--- src/rtl/onewire_master_if.sv ---
// Host command/result handshake and open-drain pin signals of one 1-wire bus.
interface onewire_master_if;
   logic       cmdValid;
   logic       cmdReady;
   logic [1:0] cmdOp;
   logic [8:0] cmdData;
   logic       resultValid;
   logic [7:0] resultData;
   logic       presence;
   logic       busIn;
   logic       busPullLow;

   modport master (
      input  cmdValid, cmdOp, cmdData, busIn,
      output cmdReady, resultValid, resultData, presence, busPullLow
   );

   modport slave (
      output cmdValid, cmdOp, cmdData, busIn,
      input  cmdReady, resultValid, resultData, presence, busPullLow
   );
endinterface

--- src/rtl/onewire_master.sv ---
// 1-wire bus master: reset/presence, write-slot and read-slot timing, byte ops LSB first.
// Every state is timed in whole microseconds from its own entry.
module onewire_master #(
   parameter int unsigned CYCLES_PER_US = 29,
   parameter int unsigned T_RST_LOW     = 480,
   parameter int unsigned T_RST_SAMPLE  = 70,
   parameter int unsigned T_RST_TAIL    = 410,
   parameter int unsigned T_LOW_1       = 6,
   parameter int unsigned T_LOW_0       = 60,
   parameter int unsigned T_SAMPLE      = 15,
   parameter int unsigned T_SLOT        = 70
) (
   input logic              clock29M,
   input logic              nReset,
   onewire_master_if.master ow
);

   localparam int unsigned PW = (CYCLES_PER_US > 1) ? $clog2(CYCLES_PER_US) : 1;

   localparam logic [1:0] OP_RESET = 2'd0;
   localparam logic [1:0] OP_RBIT  = 2'd2;
   localparam logic [1:0] OP_BYTE  = 2'd3;

   localparam logic [2:0] S_IDLE      = 3'd0;
   localparam logic [2:0] S_RST_LOW   = 3'd1;
   localparam logic [2:0] S_RST_WAIT  = 3'd2;
   localparam logic [2:0] S_RST_TAIL  = 3'd3;
   localparam logic [2:0] S_SLOT_LOW  = 3'd4;
   localparam logic [2:0] S_SLOT_HIGH = 3'd5;
   localparam logic [2:0] S_NEXT      = 3'd6;
   localparam logic [2:0] S_DONE      = 3'd7;

   logic [2:0]    state, nxt;
   logic [PW-1:0] presc;
   logic [9:0]    us_cnt, dur;
   logic [1:0]    op;
   logic [7:0]    data;
   logic          rd;
   logic [2:0]    bit_idx;
   logic [7:0]    shift;
   logic          pull, res_vld, pres;
   logic [7:0]    res_data;
   logic          accept, us_tick, last, slot_bit, sample, cmd_rd;

   assign ow.cmdReady    = (state == S_IDLE);
   assign ow.busPullLow  = pull;
   assign ow.resultValid = res_vld;
   assign ow.resultData  = res_data;
   assign ow.presence    = pres;

   assign accept   = ow.cmdValid && (state == S_IDLE);
   assign cmd_rd   = (ow.cmdOp == OP_RBIT) || ((ow.cmdOp == OP_BYTE) && ow.cmdData[8]);
   assign us_tick  = (presc == PW'(CYCLES_PER_US - 1));
   assign last     = us_tick && (us_cnt == dur - 10'd1);
   // Reads use the short write-1 slot; the slave decides the level.
   assign slot_bit = rd | data[bit_idx];
   assign sample   = rd && (state == S_SLOT_HIGH) && (presc == '0) &&
                     (us_cnt == 10'(T_SAMPLE - T_LOW_1));

   always_comb begin
      dur = 10'd1;
      case (state)
         S_RST_LOW:   dur = 10'(T_RST_LOW);
         S_RST_WAIT:  dur = 10'(T_RST_SAMPLE);
         S_RST_TAIL:  dur = 10'(T_RST_TAIL);
         S_SLOT_LOW:  dur = slot_bit ? 10'(T_LOW_1) : 10'(T_LOW_0);
         S_SLOT_HIGH: dur = slot_bit ? 10'(T_SLOT - T_LOW_1) : 10'(T_SLOT - T_LOW_0);
         default:     dur = 10'd1;
      endcase
   end

   always_comb begin
      nxt = state;
      case (state)
         S_IDLE:      if (accept) nxt = (ow.cmdOp == OP_RESET) ? S_RST_LOW : S_SLOT_LOW;
         S_RST_LOW:   if (last) nxt = S_RST_WAIT;
         S_RST_WAIT:  if (last) nxt = S_RST_TAIL;
         S_RST_TAIL:  if (last) nxt = S_DONE;
         S_SLOT_LOW:  if (last) nxt = S_SLOT_HIGH;
         S_SLOT_HIGH: if (last) nxt = S_NEXT;
         S_NEXT:      nxt = ((op == OP_BYTE) && (bit_idx < 3'd7)) ? S_SLOT_LOW : S_DONE;
         S_DONE:      nxt = S_IDLE;
         default:     nxt = S_IDLE;
      endcase
   end

   always_ff @(posedge clock29M) begin
      if (!nReset) begin
         state    <= S_IDLE;
         presc    <= '0;
         us_cnt   <= '0;
         op       <= OP_RESET;
         data     <= '0;
         rd       <= 1'b0;
         bit_idx  <= '0;
         shift    <= '0;
         pull     <= 1'b0;
         res_vld  <= 1'b0;
         res_data <= '0;
         pres     <= 1'b0;
      end else begin
         state <= nxt;
         // Timebase restarts on every state change so each state is N whole us.
         if ((nxt != state) || (state == S_IDLE)) begin
            presc  <= '0;
            us_cnt <= '0;
         end else if (us_tick) begin
            presc  <= '0;
            us_cnt <= us_cnt + 10'd1;
         end else begin
            presc  <= presc + 1'b1;
         end

         pull    <= (state == S_RST_LOW) || (state == S_SLOT_LOW);
         res_vld <= (state == S_DONE);

         if (accept) begin
            op      <= ow.cmdOp;
            rd      <= cmd_rd;
            data    <= cmd_rd ? 8'hFF : ow.cmdData[7:0];
            bit_idx <= '0;
            shift   <= '0;
         end

         if ((state == S_RST_WAIT) && last) pres <= ~ow.busIn;

         if (sample) shift <= (op == OP_BYTE) ? {ow.busIn, shift[7:1]} : {7'd0, ow.busIn};

         if ((state == S_NEXT) && (bit_idx != 3'd7)) bit_idx <= bit_idx + 3'd1;

         if (state == S_DONE) res_data <= rd ? shift : 8'h00;
      end
   end

endmodule

--- src/flat_wrapper.sv ---
// flat-port wrapper written by rule: the top's interface ports become plain ports
module onewire_master_flat 
#(
   parameter int unsigned CYCLES_PER_US = 29,
   parameter int unsigned T_RST_LOW     = 480,
   parameter int unsigned T_RST_SAMPLE  = 70,
   parameter int unsigned T_RST_TAIL    = 410,
   parameter int unsigned T_LOW_1       = 6,
   parameter int unsigned T_LOW_0       = 60,
   parameter int unsigned T_SAMPLE      = 15,
   parameter int unsigned T_SLOT        = 70
)
  (clock29M, nReset, ow_cmdValid, ow_cmdOp, ow_cmdData, ow_busIn, ow_cmdReady, ow_resultValid, ow_resultData, ow_presence, ow_busPullLow);
  onewire_master_if ow_i ();
  input logic clock29M;
  input logic nReset;
  input wire logic [$bits(ow_i.cmdValid)-1:0] ow_cmdValid;
  input wire logic [$bits(ow_i.cmdOp)-1:0] ow_cmdOp;
  input wire logic [$bits(ow_i.cmdData)-1:0] ow_cmdData;
  input wire logic [$bits(ow_i.busIn)-1:0] ow_busIn;
  output wire logic [$bits(ow_i.cmdReady)-1:0] ow_cmdReady;
  output wire logic [$bits(ow_i.resultValid)-1:0] ow_resultValid;
  output wire logic [$bits(ow_i.resultData)-1:0] ow_resultData;
  output wire logic [$bits(ow_i.presence)-1:0] ow_presence;
  output wire logic [$bits(ow_i.busPullLow)-1:0] ow_busPullLow;
  assign ow_i.cmdValid = ow_cmdValid;
  assign ow_i.cmdOp = ow_cmdOp;
  assign ow_i.cmdData = ow_cmdData;
  assign ow_i.busIn = ow_busIn;
  assign ow_cmdReady = ow_i.cmdReady;
  assign ow_resultValid = ow_i.resultValid;
  assign ow_resultData = ow_i.resultData;
  assign ow_presence = ow_i.presence;
  assign ow_busPullLow = ow_i.busPullLow;
  onewire_master #(.CYCLES_PER_US(CYCLES_PER_US), .T_RST_LOW(T_RST_LOW), .T_RST_SAMPLE(T_RST_SAMPLE), .T_RST_TAIL(T_RST_TAIL), .T_LOW_1(T_LOW_1), .T_LOW_0(T_LOW_0), .T_SAMPLE(T_SAMPLE), .T_SLOT(T_SLOT)) u_core (.clock29M(clock29M), .nReset(nReset), .ow(ow_i));
endmodule
--- config.mk ---
export PLATFORM = asap7
export DESIGN_NAME = onewire_master_flat
export DESIGN_NICKNAME = d
export VERILOG_FILES = /design/src/rtl/onewire_master_if.sv /design/src/rtl/onewire_master.sv /design/src/flat_wrapper.sv
export SDC_FILE = /design/constraint.sdc
export NUM_CORES = 1
export LEC_CHECK = 0
export BUFFER_PORTS_ARGS = -buffer_cell BUFx3_ASAP7_75t_R
export CAP_MARGIN = 20
export CORE_MARGIN = 0.5
export CORE_UTILIZATION = 35
export CORNER = BC
export CTS_BUF_LIST = BUFx4_ASAP7_75t_R BUFx8_ASAP7_75t_R BUFx16f_ASAP7_75t_R
export DETAILED_ROUTE_END_ITERATION = 10
export GPL_TIMING_DRIVEN = 1
export HOLD_SLACK_MARGIN = 12.0
export PLACE_DENSITY = 0.57
export RECOVER_POWER = 100
export SYNTH_ARGS = -nofsm -noshare
export SYNTH_HDL_FRONTEND = slang
export SYNTH_SLANG_ARGS = --single-unit
--- constraint.sdc ---
# times in ps, capacitances in fF
create_clock -name clock29M -period 370 [get_ports clock29M]
set_clock_uncertainty 15 [all_clocks]
set_input_delay 55.5 -clock clock29M [delete_from_list [all_inputs] [get_ports clock29M]]
set_output_delay 55.5 -clock clock29M [all_outputs]
set_load 2 [all_outputs]
# Yosys cells after proc, flatten, opt, wreduce, memory -nomap -nowiden
# Index checks and enable logic that the tools add are counted.
dict set report op_classes {
  n_addsub 4
  magnitude_cmp 2
  n_eq_ne 15
  muxes 21
  n_bitwise 3
  n_reduce_logical 19
}
# cell n
set op_table {}
lappend op_table {{case mux 10 bit (5 select lines)} 1}
lappend op_table {{two-way mux 8 bit} 5}
lappend op_table {{two-way mux 3 bit} 9}
lappend op_table {{case mux 3 bit (8 select lines)} 1}
lappend op_table {{== test 3 bit, second input constant} 4}
lappend op_table {{adder 10 x 1 -> 10 bit, second input constant} 1}
lappend op_table {{== test 10 bit} 1}
lappend op_table {{== test 10 x 4 -> 1 bit, second input constant} 1}
lappend op_table {{subtractor 10 x 1 -> 10 bit, second input constant} 1}
lappend op_table {{logical AND 1 bit} 9}
lappend op_table {{two-way mux 7 bit} 1}
lappend op_table {{== test 2 bit, second input constant} 3}
lappend op_table {{== test 3 x 2 -> 1 bit, second input constant} 2}
lappend op_table {{two-way mux 6 bit} 1}
lappend op_table {{adder 5 x 1 -> 5 bit, second input constant} 1}
lappend op_table {{== test 5 bit, second input constant} 1}
lappend op_table {{logical NOT 5 bit} 1}
lappend op_table {{less-than comparator 3 x 4 -> 1 bit, second input constant} 1}
lappend op_table {{nonzero test 2 bit} 2}
lappend op_table {{adder 3 x 1 -> 3 bit, second input constant} 1}
lappend op_table {{binary-select mux 1 bit (select 3 bit)} 1}
lappend op_table {{== test 3 x 1 -> 1 bit, second input constant} 1}
lappend op_table {{logical NOT 3 bit} 1}
lappend op_table {{logical OR 1 bit} 3}
lappend op_table {{10 further kinds} 11}
dict set report word_totals {
  regBits 51
  in_bits 15
  out_inout_bits 12
  word_cells 76
}

# Longest topological paths before layout
# Gate-level depths: netlist of run 1.
dict set report logic_depth {
  ltp_word 13
  mapped_depth 10
  mapped_depth_nobuf 8
}

# Worst setup path before layout of run 1
# Ideal clock, no wire load.
dict set report synth_timing {
  kind {flip-flop to flip-flop}
  from {register u_core.presc[1]}
  to {register u_core.us_cnt[9]}
  setup_time_ps 15.2
  t_arrival_ps 258.1
  required_ps 339.8
  path_slack_ps 81.7
  stages_incl_launch_ff 10
  n_path_buf 1
  period_less_slack_ps 288.3
  cell_sequence {DFFHQNx1 -> INVx2 -> OR5x1 -> BUFx3 -> OR3x2 -> OR2x6 -> OR5x1 -> OR3x1 -> XNOR2x1 -> AND3x2}
}
dict set report synth_via {
  elab_chain_cells 7
  word_cells_on_any_way 11
  classes_between {eq/ne (2); mux (6); reduce/logical (3)}
}
# element line_no
set synth_rtl {}
lappend synth_rtl {{start: declaration} onewire_master.sv:34} ;# logic [PW-1:0] presc;
lappend synth_rtl {{start signal: assignment} onewire_master.sv:111} ;# presc <= presc + 1'b1;
lappend synth_rtl {{== test 5 bit (*)} onewire_master.sv:53} ;# assign us_tick = (presc == PW'(CYCLES_PER_US - 1));
lappend synth_rtl {{logical AND 1 bit} onewire_master.sv:54} ;# assign last = us_tick && (us_cnt == dur - 10'd1);
lappend synth_rtl {{two-way mux 3 bit, on equally long branches} -}
lappend synth_rtl {{case mux 3 bit (8 select lines)} onewire_master.sv:74} ;# case (state)
lappend synth_rtl {{!= test 3 bit} onewire_master.sv:104} ;# if ((nxt != state) || (state == S_IDLE)) begin
lappend synth_rtl {{logical OR 1 bit} onewire_master.sv:104}
lappend synth_rtl {{OR reduction 2 bit (no line)} -}
lappend synth_rtl {{end signal: assignment} onewire_master.sv:109} ;# us_cnt <= us_cnt + 10'd1;
lappend synth_rtl {{end: declaration} onewire_master.sv:35} ;# logic [9:0] us_cnt, dur;
# Every way passes the cells marked *; elsewhere a longest branch is shown, timed or not.
# A chain may end at the register's enable or synchronous reset.

# Worst setup path after layout of run 1
dict set report layout_timing {
  from {register u_core.bit_idx[0]}
  to {register u_core.us_cnt[5]}
}
dict set report layout_via {
  elab_chain_cells 13
  word_cells_on_any_way 21
  classes_between {add/sub (1); order compare (1); eq/ne (2); mux (12); bitwise (1); reduce/logical (4)}
}
# element line_no
set layout_rtl {}
lappend layout_rtl {{start: declaration} onewire_master.sv:39} ;# logic [2:0] bit_idx;
lappend layout_rtl {{start signal: assignment} onewire_master.sv:129} ;# if ((state == S_NEXT) && (bit_idx != 3'd7)) bit_idx <= bit_idx + 3'd1;
lappend layout_rtl {{binary-select mux 1 bit (select 3 bit)} onewire_master.sv:56} ;# assign slot_bit = rd | data[bit_idx];
lappend layout_rtl {{two-way mux 1 bit (implied by the code)} onewire_master.sv:56}
lappend layout_rtl {{OR 1 bit} onewire_master.sv:56}
lappend layout_rtl {{two-way mux 7 bit or two-way mux 6 bit (tied branches)} {onewire_master.sv:67, onewire_master.sv:66}}
lappend layout_rtl {{case mux 10 bit (5 select lines)} onewire_master.sv:62} ;# case (state)
lappend layout_rtl {{subtractor 10 x 1 -> 10 bit} onewire_master.sv:54}
lappend layout_rtl {{== test 10 bit} onewire_master.sv:54}
lappend layout_rtl {{logical AND 1 bit} onewire_master.sv:54}
lappend layout_rtl {{two-way mux 3 bit, on equally long branches} -}
lappend layout_rtl {{case mux 3 bit (8 select lines) (*)} onewire_master.sv:74}
lappend layout_rtl {{!= test 3 bit (*)} onewire_master.sv:104}
lappend layout_rtl {{logical OR 1 bit (*)} onewire_master.sv:104}
lappend layout_rtl {{OR reduction 2 bit (no line) (*)} -}
# Every way passes the cells marked *; elsewhere a longest branch is shown, timed or not. The select of a mux whose other input is x is not followed.

==> results.md, run 1 <==
- Area of the multi-input gates: 23.42 µm²
- Die W: ~12 µm
- #FFs+latches synth: between 50 and 60
- Syn Area/Cell: between 0.1 and 0.15 µm²
- First-pass GRT wire length: 1.238 mm
- Peak supply drop: approximately 3.3 mV
- Min Tclk post-route: approximately 310 ps
- Hold_sp: ow_cmdOp[1]
- Final setup violation count: 0
- Ys Warns: 1
- Starting Density: 0.3556
- N_diodes: 0
- Routed len/inst: approximately 1.8 µm
- DRT Wirelength: around 760 µm
- Fin. max-slew vios: 0
- Setup Total Neg Slack: 0 ps
- Switching fraction of total power: 0.2706
- Setup CP Type: register to register
- Via Count: 2,858
- Sequential share of power: 0.500
- Non-filler cells, final: 421
- Sequential area share after synthesis: 0.3568
- Reg2Reg Capture Point: u_core.us_cnt[5]$_SDFFE_PP0P_
- Worst Hold Depth: 2
- Hpwl dp: roughly 560 µm
- Total Power: around 440 µW
- Comb power frac: 0.176
- Clock Power Share: 0.324
- I/O Pins: 27
- P_sw: around 120 µW
- Remaining Overflow, GRT: 0
- Data arrival, critical path: between 300 and 400 ps
- Initial DRT Pass Iterations: 2
- M2 WL: 330 µm
- Share of cells above drive strength 1: 0.3548
- Clk pin slew, worst setup/hold paths: roughly 23 ps
- Final ANT Viol Nets: 0
- Reg2reg setup slack: about 57 ps
- Post-Synthesis Cells: ~310
- Synth-to-Final Area Change: 11.33%
- Worst skew pair latency: around 45 ps
- Filler cell count: around 560
- Syn Nets: between 300 and 400
- Input/output buffers: 26
- Die area: around 140 µm²
- Layout net count: about 360
- Worst setup EP type: register
- Pwr Density: roughly 9500 nW/µm²
- Placed cells: approximately 400
- Worst R2R Path Depth: 8
- Die H: around 12 µm
- Vias in the first global route: between 2,000 and 3,000
- Post-DP Area: around 45 µm²
- Slew @ Worst Pin: roughly 87 ps
- Critical path launch point type: register
- Worst hold slack: between 15 and 20 ps
- Total track usage: 0.06947
- Final Cycle Share: 0.8469
- Largest net degree at the start of global routing: 30
- Post-layout util: 0.3959
- Hold Crit Class: primary input to register
- R2r startpoint: u_core.bit_idx[0]$_SDFFE_PN0P_
- Cts bufs inserted: 5
- Setup WS post-layout: between 50 and 60 ps
- Min-Delay Endpoint: u_core.op[1]$_SDFFE_PN0P_
- Clk sinks: between 50 and 60
- Root buffer cell: BUFx4
- Core box area: approximately 120 µm²
- DR WL M4: slightly above 40 µm
- Cell variety after synth: 40
- Storage element area: between 10 and 15 µm²
- H-tree levels: 2
- DR DRC count: 0
- Lkg Pwr: roughly 28 nW
- RSZ-0062 raised after global routing: false
- Relative slew slack: 0.7284
- CTS tree: built
- Final hold vios: 0
- Pint: ~320 µW
- Mapped Area: about 42 µm²
- Rows: 40
- 1st-iter DRT viols: 75
- Worst EP required: 390 ps
- M3 wire length: approximately 380 µm
- MaxCap Viol Count: 0
- Outcome: finished, final reports clean
- Worst-path fanout max: 15
- Clock Path Buffers: 2
- Fmax: ~3200 MHz
- Final instance area: roughly 46 µm²
- Pre-CTS WS: 60.59 ps
- Gpl congestion: about 0.59
- Vias/cell: between 6 and 7
[power groups by stage]
stage	combinational [mW]	sequential [mW]	clock (mW)
floorplan	0.0670	0.228	0
global placement	0.0766	0.229	0
detailed placement	0.0766	0.229	0
CTS	0.0784	0.221	0.146
global route	0.0811	0.221	0.151
finish	0.0775	0.221	0.143
[layout by cell type (no fill, tap or decap), types with 2 or more instances in the layout]
cell      instances
OAI22x1          17
BUFx3            16
OR4x1             7
OA33x2            2
AND5x1            6
AND4x2            4
AND3x1           15
XNOR2x2           6
AND2x2           15
OR2x2             6
OAI21x1           7
OR3x2             2
OA211x2          14
AO21x1            7
OA21x2            8
NAND2x1          23
OR5x1             3
OA31x2            4
AND4x1           10
AO221x1           5
DFFHQNx1         51
BUFx4             5
NOR2x1           13
INVx2             2
INVx1            34
AOI211x1          2
AOI21x1           5
BUFx2            23
OR3x1            11
XOR2x2            6
[routing by layer]
layer | vias to the layer above | share of wire | GRT usage
M1 | 1171 | - | -
M5 | 0 | 0.018 | 0.01793
M6 | 0 | 0 | 0
M3 | 107 | 0.49 | 0.1361
M4 | 17 | 0.054 | 0.01593
M2 | 1563 | 0.43 | 0.1686
M7 | - | 0 | 0
[cells in the mapped netlist (all sizes together)]
library cell  number  area [µm²]
AND2              15       1.312
AND3              16       1.414
AND4              14       1.487
AND5               7      0.9914
AO21               7      0.6124
AO221              5      0.7436
AO31               1      0.2333
AO32               1      0.1166
AOI21              5      0.5832
AOI211             2      0.3499
AOI221             1      0.2041
BUF               20       1.779
DFFHQN            51       14.87
INV               36       1.604
NAND2             23       2.012
NOR2              13       1.137
NOR3               1      0.1604
OA21               8      0.8165
OA211             14       1.633
OA31               4      0.8748
OA33               2      0.2916
OAI21              7      0.8165
OAI22             17       2.479
OR2                7      0.6998
OR3               14       1.298
OR4                7      0.7144
OR5                3      0.3499
XNOR2              7       1.137
XOR2               6      0.9623
[sequential cells by signal, indices dropped and copies added (netlist names)]
| register | count |
|---|---|
| u_core.bit_idx | 3 |
| u_core.data | 8 |
| u_core.op | 2 |
| u_core.ow.busPullLow | 1 |
| u_core.ow.presence | 1 |
| u_core.ow.resultData | 8 |
| u_core.ow.resultValid | 1 |
| u_core.presc | 5 |
| u_core.rd | 1 |
| u_core.shift | 8 |
| u_core.state | 3 |
| u_core.us_cnt | 10 |
[area by class of cell]
| type | instances | area share |
|---|---|---|
| multi-input combinational | 207 | 0.5046 |
| clock inverter | 1 | 0.002199 |
| timing repair buffer | 39 | 0.06629 |
| clock buffer | 7 | 0.02168 |
| inverter | 36 | 0.03456 |
| tap | 80 | 0.05027 |
| sequential | 51 | 0.3205 |
[worst max path at each step]
| stage | start | end | slack [ps] | cells past startpoint |
|---|---|---|---|---|
| after floorplan | u_core.presc[1]$_SDFF_PP0_ | u_core.us_cnt[9]$_SDFFE_PP0P_ | 82 | 9 |
| after CTS | u_core.bit_idx[0]$_SDFFE_PN0P_ | u_core.us_cnt[5]$_SDFFE_PP0P_ | 61 | 8 |
| after detailed placement | u_core.bit_idx[0]$_SDFFE_PN0P_ | u_core.us_cnt[5]$_SDFFE_PP0P_ | 61 | 8 |
| after global placement | u_core.bit_idx[0]$_SDFFE_PN0P_ | u_core.us_cnt[5]$_SDFFE_PP0P_ | 64 | 8 |
| after global routing | u_core.bit_idx[0]$_SDFFE_PN0P_ | u_core.us_cnt[3]$_SDFFE_PP0P_ | 46 | 8 |
| final | u_core.bit_idx[0]$_SDFFE_PN0P_ | u_core.us_cnt[5]$_SDFFE_PP0P_ | 57 | 8 |
[critical path, cell delays in order, from the launching register on]
cell and delay, ps:
DFFHQNx1 61, INVx1 26, OAI21x1 12, AO221x1 36, OR4x1 29, AND4x1 15
OAI22x1 26, OA31x2 45, AND5x1 34
[logic make-up after synthesis]
group                  Yosys count  synth area share
buffers and inverters           56           0.08115
AND/OR/NAND/NOR                120            0.2777
XOR/XNOR                        13           0.05037
flip-flops                      51            0.3568
AO/OA/AOI/OAI                   74            0.2340
[repair_timing]
item                                   in CTS  in global routing
hold buffers                                7                  1
endpoints found under the hold margin       7                  1
setup buffers                               0                  0
resized for setup                           0                  0
Power figures use the tool's default switching activity.
==> run 2, diff against run 1 <==
--- a/config.mk
+++ b/config.mk
@@ -5,6 +5,7 @@
 export SDC_FILE = /design/constraint.sdc
 export NUM_CORES = 1
 export LEC_CHECK = 0
+export ABC_AREA = 1
 export BUFFER_PORTS_ARGS = -buffer_cell BUFx3_ASAP7_75t_R
 export CAP_MARGIN = 20
 export CORE_MARGIN = 0.5
@@ -14,7 +15,7 @@
 export DETAILED_ROUTE_END_ITERATION = 10
 export GPL_TIMING_DRIVEN = 1
 export HOLD_SLACK_MARGIN = 12.0
-export PLACE_DENSITY = 0.57
+export PLACE_DENSITY = 0.58
 export RECOVER_POWER = 100
 export SYNTH_ARGS = -nofsm -noshare
 export SYNTH_HDL_FRONTEND = slang
==> constraint.sdc (replaced) <==
# times in ps, capacitances in fF
create_clock -name clock29M -period 260 [get_ports clock29M]
set_clock_uncertainty 15 [all_clocks]
set_input_delay 39 -clock clock29M [delete_from_list [all_inputs] [get_ports clock29M]]
set_output_delay 39 -clock clock29M [all_outputs]
set_load 2 [all_outputs]
==> run 2 against run 1 <==
Compared with the run above:
- non-clock buffer count is 84 higher
- critical endpoint is now u_core.us_cnt[6]$_SDFFE_PP0P_
- sequential share of layout area down 5.7 points
- synthesized cell count grew 9.2%
- the run now ends with setup timing unresolved
- largest cell class unchanged
- critical path type unchanged
==> results.md, run 2 <==
- Synth-to-Final Area Change: 30.91% (was 11.33%)
- Outcome: finished with violations (was finished, final reports clean)
- Final setup violation count: 21 (was 0)
- Gpl congestion: 0.5492 (was 0.5906)
- RSZ-0062 raised after global routing: true (was false)
- Area leader, netlist: DFFHQNx1 (unchanged)
- Worst-path fanout max: 6 (was 15)
- Worst Hold Depth: 5 (was 2)
- Commonest cells after routing, fill and taps aside: BUFx3, INVx1, DFFHQNx1 (was DFFHQNx1, INVx1, NAND2x1, BUFx2, OAI22x1)
- Count leader, synth: INVx1 (was DFFHQNx1)
- 1st-iter DRT viols: 46 (was 75)
- Post-DP Area: 53.29 µm² (was 44.95 µm²)
- Vias in the first global route: 3,177 (was 2,550)
- Post-Synthesis Cells: 343 (was 314)
- Final ANT Viol Nets: 0 (unchanged)
- Leading cell types by count after synthesis: INVx1, DFFHQNx1, NOR2x1, NAND2x1, OAI21x1 (was DFFHQNx1, INVx1, NAND2x1, OAI22x1)
- Ys Warns: 1 (unchanged)
- Clk pin slew, worst setup/hold paths: 25 ps (was 23 ps)
- Relative slew slack: 0.8203 (was 0.7284)
- Cts bufs inserted: 5 (unchanged)
- H-tree levels: 2 (unchanged)
- Root buffer cell: BUFx4 (unchanged)
- I/O Pins: 27 (unchanged)
- Input/output buffers: 26 (unchanged)
- Area of the multi-input gates: 25.02 µm² (was 23.42 µm²)
- Sequential area share after synthesis: 0.3449 (was 0.3568)
- Reg2reg setup slack: -57 ps (was 57 ps)
- Hold_sp: ow_cmdOp[0] (was ow_cmdOp[1])
- Die area: 146.4 µm² (was 141.9 µm²)
- Cell variety after synth: 34 (was 40)
- Die W: 12.10 µm (was 11.91 µm)
- Synth top area share: 0.3449 (was 0.3568)
- Pwr Density: 11,590 nW/µm² (was 9505 nW/µm²)
- Clk sinks: 51 (unchanged)
- Post-synthesis async set-or-reset flop share: 0 (unchanged)
- Hold Crit Class: primary input to register (unchanged)
- Setup CP Type: register to register (unchanged)
- R2r startpoint: u_core.bit_idx[0]$_SDFFE_PN0P_ (unchanged)
- CTS tree: built (unchanged)
- Critical path launch point type: register (unchanged)
- Clock Path Buffers: 2 (unchanged)
- Min Tclk post-route: 316.6 ps (was 313.4 ps)
- DRT Wirelength: 801 µm (was 762 µm)
- Share of cells above drive strength 1: 0.4466 (was 0.3548)
- Syn Area/Cell: 0.1257 µm² (was 0.1328 µm²)
- Top reg by flops: u_core.us_cnt (unchanged)
- Initial DRT Pass Iterations: 4 (was 2)
- Pre-CTS WS: -58.84 ps (was 60.59 ps)
- Main synth FF type: DFFHQNx1 (unchanged)
- Mapped Area: 43.11 µm² (was 41.68 µm²)
- Setup WS post-layout: -56.60 ps (was 56.64 ps)
- Failing checks: setup timing
- Fmax: 3159 MHz (was 3191 MHz)
- First-pass GRT wire length: 1.359 mm (was 1.238 mm)
- Remaining Overflow, GRT: 0 (unchanged)
- Worst setup EP type: register (unchanged)
- Fin. max-slew vios: 0 (unchanged)
- Data arrival, critical path: 340 ps (was 333 ps)
- Largest net degree at the start of global routing: 23 (was 30)
- Hpwl dp: 633.2 µm (was 558.1 µm)
- Max reg flops: 10 (unchanged)
- #FFs+latches synth: 51 (unchanged)
- Core box area: 119.0 µm² (was 117.2 µm²)
- MaxCap Viol Count: 0 (unchanged)
- Peak supply drop: 6.184 mV (was 3.267 mV)
- Rows: 40 (unchanged)
- Starting Density: 0.3624 (was 0.3556)
- Layout net count: 482 (was 355)
- Lkg Pwr: 38.75 nW (was 27.93 nW)
- Storage element area: 14.89 µm² (was 14.87 µm²)
- Final instance area: 56.44 µm² (was 46.41 µm²)
- Final Cycle Share: 1.218 (was 0.8469)
- Die H: 12.10 µm (was 11.91 µm)
- DR DRC count: 0 (unchanged)
- Routed len/inst: 1.462 µm (was 1.810 µm)
- Syn Nets: 358 (was 329)
- Ranking of synthesized cells by area: DFFHQNx1, INVx1, NOR2x1, OAI21x1, NOR2x2 (was DFFHQNx1, OAI22x1, NAND2x1, OA211x2, INVx1)
- N_diodes: 0 (unchanged)
- Min-Delay Endpoint: u_core.op[0]$_SDFFE_PN0P_ (was u_core.op[1]$_SDFFE_PN0P_)
- Total track usage: 0.07143 (was 0.06947)
- Commonest non-fill, non-tap cell in the layout: BUFx3 (was DFFHQNx1)
- Final hold vios: 0 (unchanged)
- Reg2Reg Capture Point: u_core.us_cnt[6]$_SDFFE_PP0P_ (was u_core.us_cnt[5]$_SDFFE_PP0P_)
- Slew @ Worst Pin: 57.50 ps (was 86.92 ps)
- Worst skew pair latency: 47 ps (was 45 ps)
- Worst EP required: 283 ps (was 390 ps)
- Via Count: 3,177 (was 2,858)
- Filler cell count: 655 (was 562)
- Vias/cell: 5.797 (was 6.789)
- Worst R2R Path Depth: 18 (was 8)
- Setup Total Neg Slack: -889.3 ps (was 0 ps)
## run 2: cell count changes in the layout (fill, tap and decap cells not counted), moves of 17 or more
cell | previous run | this run
BUFx2 | 23 | 44
NOR2x2 | 0 | 17
INVx1 | 34 | 57
OAI22x1 | 17 | 0
BUFx3 | 16 | 77
## run 2: area by class of cell
cell class | instances | area share
multi-input cells | 223 | 0.4433
flip-flops and latches | 51 | 0.2638
repair buffers | 123 | 0.1813
inverters | 63 | 0.05167
well taps | 80 | 0.04133
clock inverters | 3 | 0.009558
clock buffers | 5 | 0.009042
## run 2: worst max-delay path by stage
stage / end / startpoint
after floorplan: u_core.us_cnt[0]$_SDFFE_PP0P_ / u_core.state[2]$_SDFF_PN0_
after global placement: u_core.us_cnt[9]$_SDFFE_PP0P_ / u_core.bit_idx[0]$_SDFFE_PN0P_
after detailed placement: u_core.us_cnt[9]$_SDFFE_PP0P_ / u_core.bit_idx[0]$_SDFFE_PN0P_
after CTS: u_core.us_cnt[9]$_SDFFE_PP0P_ / u_core.bit_idx[0]$_SDFFE_PN0P_
after global routing: u_core.us_cnt[6]$_SDFFE_PP0P_ / u_core.bit_idx[0]$_SDFFE_PN0P_
final: u_core.us_cnt[6]$_SDFFE_PP0P_ / u_core.bit_idx[0]$_SDFFE_PN0P_
## run 2: cells by family (layout without fill, tap and decap cells)
kind of cell,Yosys count,count (layout),share of synthesized area
compound gates,86,86,0.2235
xor+xnor,13,13,0.04870
buf+inv,69,194,0.07880
flops,51,51,0.3449
simple gates,124,124,0.3040
## run 2: power by group
part / switching [mW] / internal [mW]
Combinational: 0.0857 / 0.0830
Sequential: 0.00765 / 0.306
Clock: 0.115 / 0.0577
Total: 0.208 / 0.446
## run 2: critical path, cell delays in order, from the launching register on
cell and delay (ps):
DFFHQNx1 42, BUFx6f 18, INVx6 8, NOR2x2 7, OAI21x1 8, OAI21x1 24, NOR3x1 20, OAI21x1 23
NAND2x1 11, NOR2x1 12, INVx2 9, NAND2x2 12, NOR2x2 12, NAND3x1 15, NAND2x1 11, OAI21x1 18
NAND2x2 10, BUFx6f 18, NOR2x2 7
## run 2: what timing repair did
action,in CTS,in global routing
pin swaps,3,0
endpoints found under the hold margin,23,0
resized for setup,5,2
endpoints found under the setup margin,19,22
hold buffers,26,0
setup buffers,3,1
## run 2: per-stage QoR
step | utilization | power [mW] | std cells | hold WS (ps)
finish | 0.4744 | 0.6543 | 548 | 15.87
global route | 0.4744 | 0.6743 | 548 | 15.47
CTS | 0.4759 | 0.6595 | 547 | 13.62
detailed placement | 0.4479 | 0.4814 | 511 | 21.57
global placement | 0.4479 | 0.4805 | 511 | 21.36
floorplan | - | 0.4285 | 343 | 20.56
## run 2: metal layers
metal | share of wire | up-vias | GRT usage | routed length (µm)
M7 | 0 | - | 0 | 0
M6 | 0 | 0 | 0 | 0
M5 | 0.025 | 0 | 0.02540 | 20
M4 | 0.041 | 19 | 0.01515 | 33
M3 | 0.51 | 70 | 0.1483 | 408
M2 | 0.42 | 1712 | 0.1582 | 339
M1 | - | 1376 | - | -
==> run 3, diff against run 2 <==
--- a/config.mk
+++ b/config.mk
@@ -9,13 +9,13 @@
 export BUFFER_PORTS_ARGS = -buffer_cell BUFx3_ASAP7_75t_R
 export CAP_MARGIN = 20
 export CORE_MARGIN = 0.5
-export CORE_UTILIZATION = 35
+export CORE_UTILIZATION = 54
 export CORNER = BC
 export CTS_BUF_LIST = BUFx4_ASAP7_75t_R BUFx8_ASAP7_75t_R BUFx16f_ASAP7_75t_R
 export DETAILED_ROUTE_END_ITERATION = 10
 export GPL_TIMING_DRIVEN = 1
 export HOLD_SLACK_MARGIN = 12.0
-export PLACE_DENSITY = 0.58
+export PLACE_DENSITY = 0.81
 export RECOVER_POWER = 100
 export SYNTH_ARGS = -nofsm -noshare
 export SYNTH_HDL_FRONTEND = slang
==> run 3 against run 2 <==
Compared with the run above:
- the flow still finishes with violations (setup timing)
- cell count is 3.3% lower
- via count rose by 5.4%
- final area fell by 1.0%
- sequential share of layout area grew 0.28 points
- register-to-register slack worse by 11 ps
- flip-flop and latch count unchanged
- wire length increased by 5.6%
- utilization up 26 points
- clock power hardly changed
- hold slack worse by 2.0 ps
- critical path type unchanged
==> results.md, run 3 (same netlist as run 2, synthesis figures left out) <==
- Remaining Overflow, GRT: 0 (unchanged)
- I/O Pins: 27 (unchanged)
- Final Cycle Share: 1.258 (was 1.218)
- Gpl congestion: 0.5466 (was 0.5492)
- Share of cells above drive strength 1: 0.4421 (was 0.4466)
- Clock Path Buffers: 2 (unchanged)
- Delay of the slowest cell on the worst path: 42 ps (about the same)
- Critical path's most frequent cell: OAI21x1 (unchanged)
- Commonest non-fill, non-tap cell in the layout: BUFx3 (unchanged)
- Hold Crit Class: primary input to register (unchanged)
- Worst Hold Depth: 4 (was 5)
- Min-Delay Endpoint: u_core.data[0]$_SDFFE_PN0P_ (was u_core.op[0]$_SDFFE_PN0P_)
- First-pass GRT wire length: 1.339 mm (was 1.359 mm)
- Storage element area: 14.89 µm² (unchanged)
- Failing checks: setup timing (unchanged)
- DR DRC count: 0 (unchanged)
- Worst EP required: 282 ps (was 283 ps)
- Total track usage: 0.1051 (was 0.07143)
- H-tree levels: 2 (unchanged)
- Lkg Pwr: 39.04 nW (was 38.75 nW)
- Starting Density: 0.5635 (was 0.3624)
- Hold_sp: ow_cmdData[0] (was ow_cmdOp[0])
- Relative slew slack: 0.8242 (was 0.8203)
- MaxCap Viol Count: 0 (unchanged)
- Worst skew pair latency: 46 ps (was 47 ps)
- Min Tclk post-route: 327.1 ps (was 316.6 ps)
- Input/output buffers: 26 (unchanged)
- Max reg flops: 10 (unchanged)
- Placed cells: 493 (was 511)
- Reg2Reg Capture Point: u_core.us_cnt[2]$_SDFFE_PP0P_ (was u_core.us_cnt[6]$_SDFFE_PP0P_)
- Reg2reg setup slack: -67 ps (was -57 ps)
- Initial DRT Pass Iterations: 4 (unchanged)
- Routed len/inst: 1.596 µm (was 1.462 µm)
- Data arrival, critical path: 349 ps (was 340 ps)
- Total Power: 655.6 µW (was 654.3 µW)
- Synth-to-Final Area Change: 29.56% (was 30.91%)
- Slowest CP cell: DFFHQNx1 (unchanged)
- Hpwl dp: 609.5 µm (was 633.2 µm)
- DRT Wirelength: 846 µm (was 801 µm)
- Outcome: finished with violations (unchanged)
- Worst setup EP type: register (unchanged)
- Worst-path fanout max: 7 (was 6)
- Setup WS post-layout: -67.11 ps (was -56.60 ps)
- Setup Total Neg Slack: -1099 ps (was -889.3 ps)
- Rows: 32 (was 40)
- Non-filler cells, final: 530 (was 548)
- Final hold vios: 0 (unchanged)
- Area of the multi-input gates: 24.96 µm² (was 25.02 µm²)
- Critical path launch point type: register (unchanged)
- CTS tree: built (unchanged)
- Fmax: 3057 MHz (was 3159 MHz)
- Cts bufs inserted: 5 (unchanged)
- Fin. max-slew vios: 0 (unchanged)
- Cell Chain, Critical Path: BUFx6f -> INVx6 -> NOR2x2 -> NOR2x1 -> OAI21x1 -> OAI21x1 -> INVx2 -> OAI21x1 -> BUFx3 -> AOI21x1 -> AOI21x1 -> NAND2x2 -> NOR2x2 -> NAND3x1 -> NAND2x1 -> OAI21x1 -> NAND2x2 -> BUFx6f -> NOR2x2 (was BUFx6f -> INVx6 -> NOR2x2 -> OAI21x1 -> OAI21x1 -> NOR3x1 -> OAI21x1 -> NAND2x1 -> NOR2x1 -> INVx2 -> NAND2x2 -> NOR2x2 -> NAND3x1 -> NAND2x1 -> OAI21x1 -> NAND2x2 -> BUFx6f -> NOR2x2)
- Die W: 9.935 µm (was 12.10 µm)
- Vias/cell: 6.321 (was 5.797)
- Core box area: 76.52 µm² (was 119.0 µm²)
- Commonest cells after routing, fill and taps aside: BUFx3, INVx1, DFFHQNx1 (unchanged)
- Slew @ Worst Pin: 56.25 ps (was 57.50 ps)
- Via Count: 3,350 (was 3,177)
- R2r startpoint: u_core.bit_idx[0]$_SDFFE_PN0P_ (unchanged)
- Clk pin slew, worst setup/hold paths: 24 ps (was 25 ps)
- Largest net degree at the start of global routing: 23 (unchanged)
- Layout net count: 480 (was 482)
- N_diodes: 0 (unchanged)
- Root buffer cell: BUFx4 (unchanged)
- 1st-iter DRT viols: 75 (was 46)
- Clk sinks: 51 (unchanged)
- Final setup violation count: 22 (was 21)
- Die H: 9.935 µm (was 12.10 µm)
- Die area: 98.70 µm² (was 146.4 µm²)
- Filler cell count: 365 (was 655)
- Top reg by flops: u_core.us_cnt (unchanged)
- Pwr Density: 11,740 nW/µm² (was 11,590 nW/µm²)
- RSZ-0062 raised after global routing: true (unchanged)
- Final ANT Viol Nets: 0 (unchanged)
- Setup CP Type: register to register (unchanged)
- Worst R2R Path Depth: 19 (was 18)
- Vias in the first global route: 3,180 (was 3,177)
- Peak supply drop: 2.897 mV (was 6.184 mV)
-- run 3: per-layer routing --
metal  vias to the layer above  GRT usage  routed length [µm]
M5                           0    0.02583                  14
M7                           -          0                   0
M6                           0          0                   0
M2                        1809     0.2292                 302
M4                          21    0.01739                  62
M1                        1371          -                   -
M3                         149     0.2326                 466
-- run 3: how the worst max path moves through the flow --
stage                                    from                       endpoint  slack [ps]
2_1_floorplan      u_core.state[2]$_SDFF_PN0_  u_core.us_cnt[0]$_SDFFE_PP0P_         -67
3_3_place_gp   u_core.bit_idx[0]$_SDFFE_PN0P_  u_core.us_cnt[7]$_SDFFE_PP0P_         -54
3_5_place_dp   u_core.bit_idx[0]$_SDFFE_PN0P_  u_core.us_cnt[6]$_SDFFE_PP0P_         -60
4_1_cts        u_core.bit_idx[0]$_SDFFE_PN0P_  u_core.us_cnt[2]$_SDFFE_PP0P_         -56
5_1_grt        u_core.bit_idx[0]$_SDFFE_PN0P_  u_core.us_cnt[2]$_SDFFE_PP0P_         -79
6_report       u_core.bit_idx[0]$_SDFFE_PN0P_  u_core.us_cnt[2]$_SDFFE_PP0P_         -67
-- run 3: worst max-delay path: cells and delay by family (launching register included) --
family	cells	cell delay, ps
AOI/OAI and AO/OA	6	94
DFF	1	42
buffers and inverters	5	71
and+or+nand+nor	8	89
-- run 3: final cells by class --
class / count / share of cell area
tap: 64 / 0.03341
multi-input combinational: 223 / 0.4469
clock inverter: 3 / 0.009919
inverter: 63 / 0.05221
timing repair buffer: 121 / 0.1819
clock buffer: 5 / 0.009136
sequential: 51 / 0.2665
-- run 3: what timing repair did --
item,in CTS,in global routing
setup buffers,5,5
gates resized for setup,1,3
endpoints found under the hold margin,23,0
pin swaps,2,16
endpoints found under the setup margin,19,19
hold buffers,21,0
-- run 3: stage by stage --
step	hold WS [ps]	instance area [µm²]	util	setup slack [ps]
4_1_cts	12.99	55.70	0.7279	-55.87
3_5_place_dp	21.81	52.65	0.6881	-60.18
5_1_grt	12.89	55.86	0.7300	-78.61
2_1_floorplan	20.56	43.14	-	-66.74
6_report	13.88	55.86	0.7300	-67.11
3_3_place_gp	21.56	52.65	0.6881	-53.75
-- run 3: power breakdown --
group	internal, mW	total [mW]	switching (mW)
Combinational	0.0819	0.170	0.0878
Clock	0.0584	0.173	0.114
Sequential	0.306	0.313	0.00763
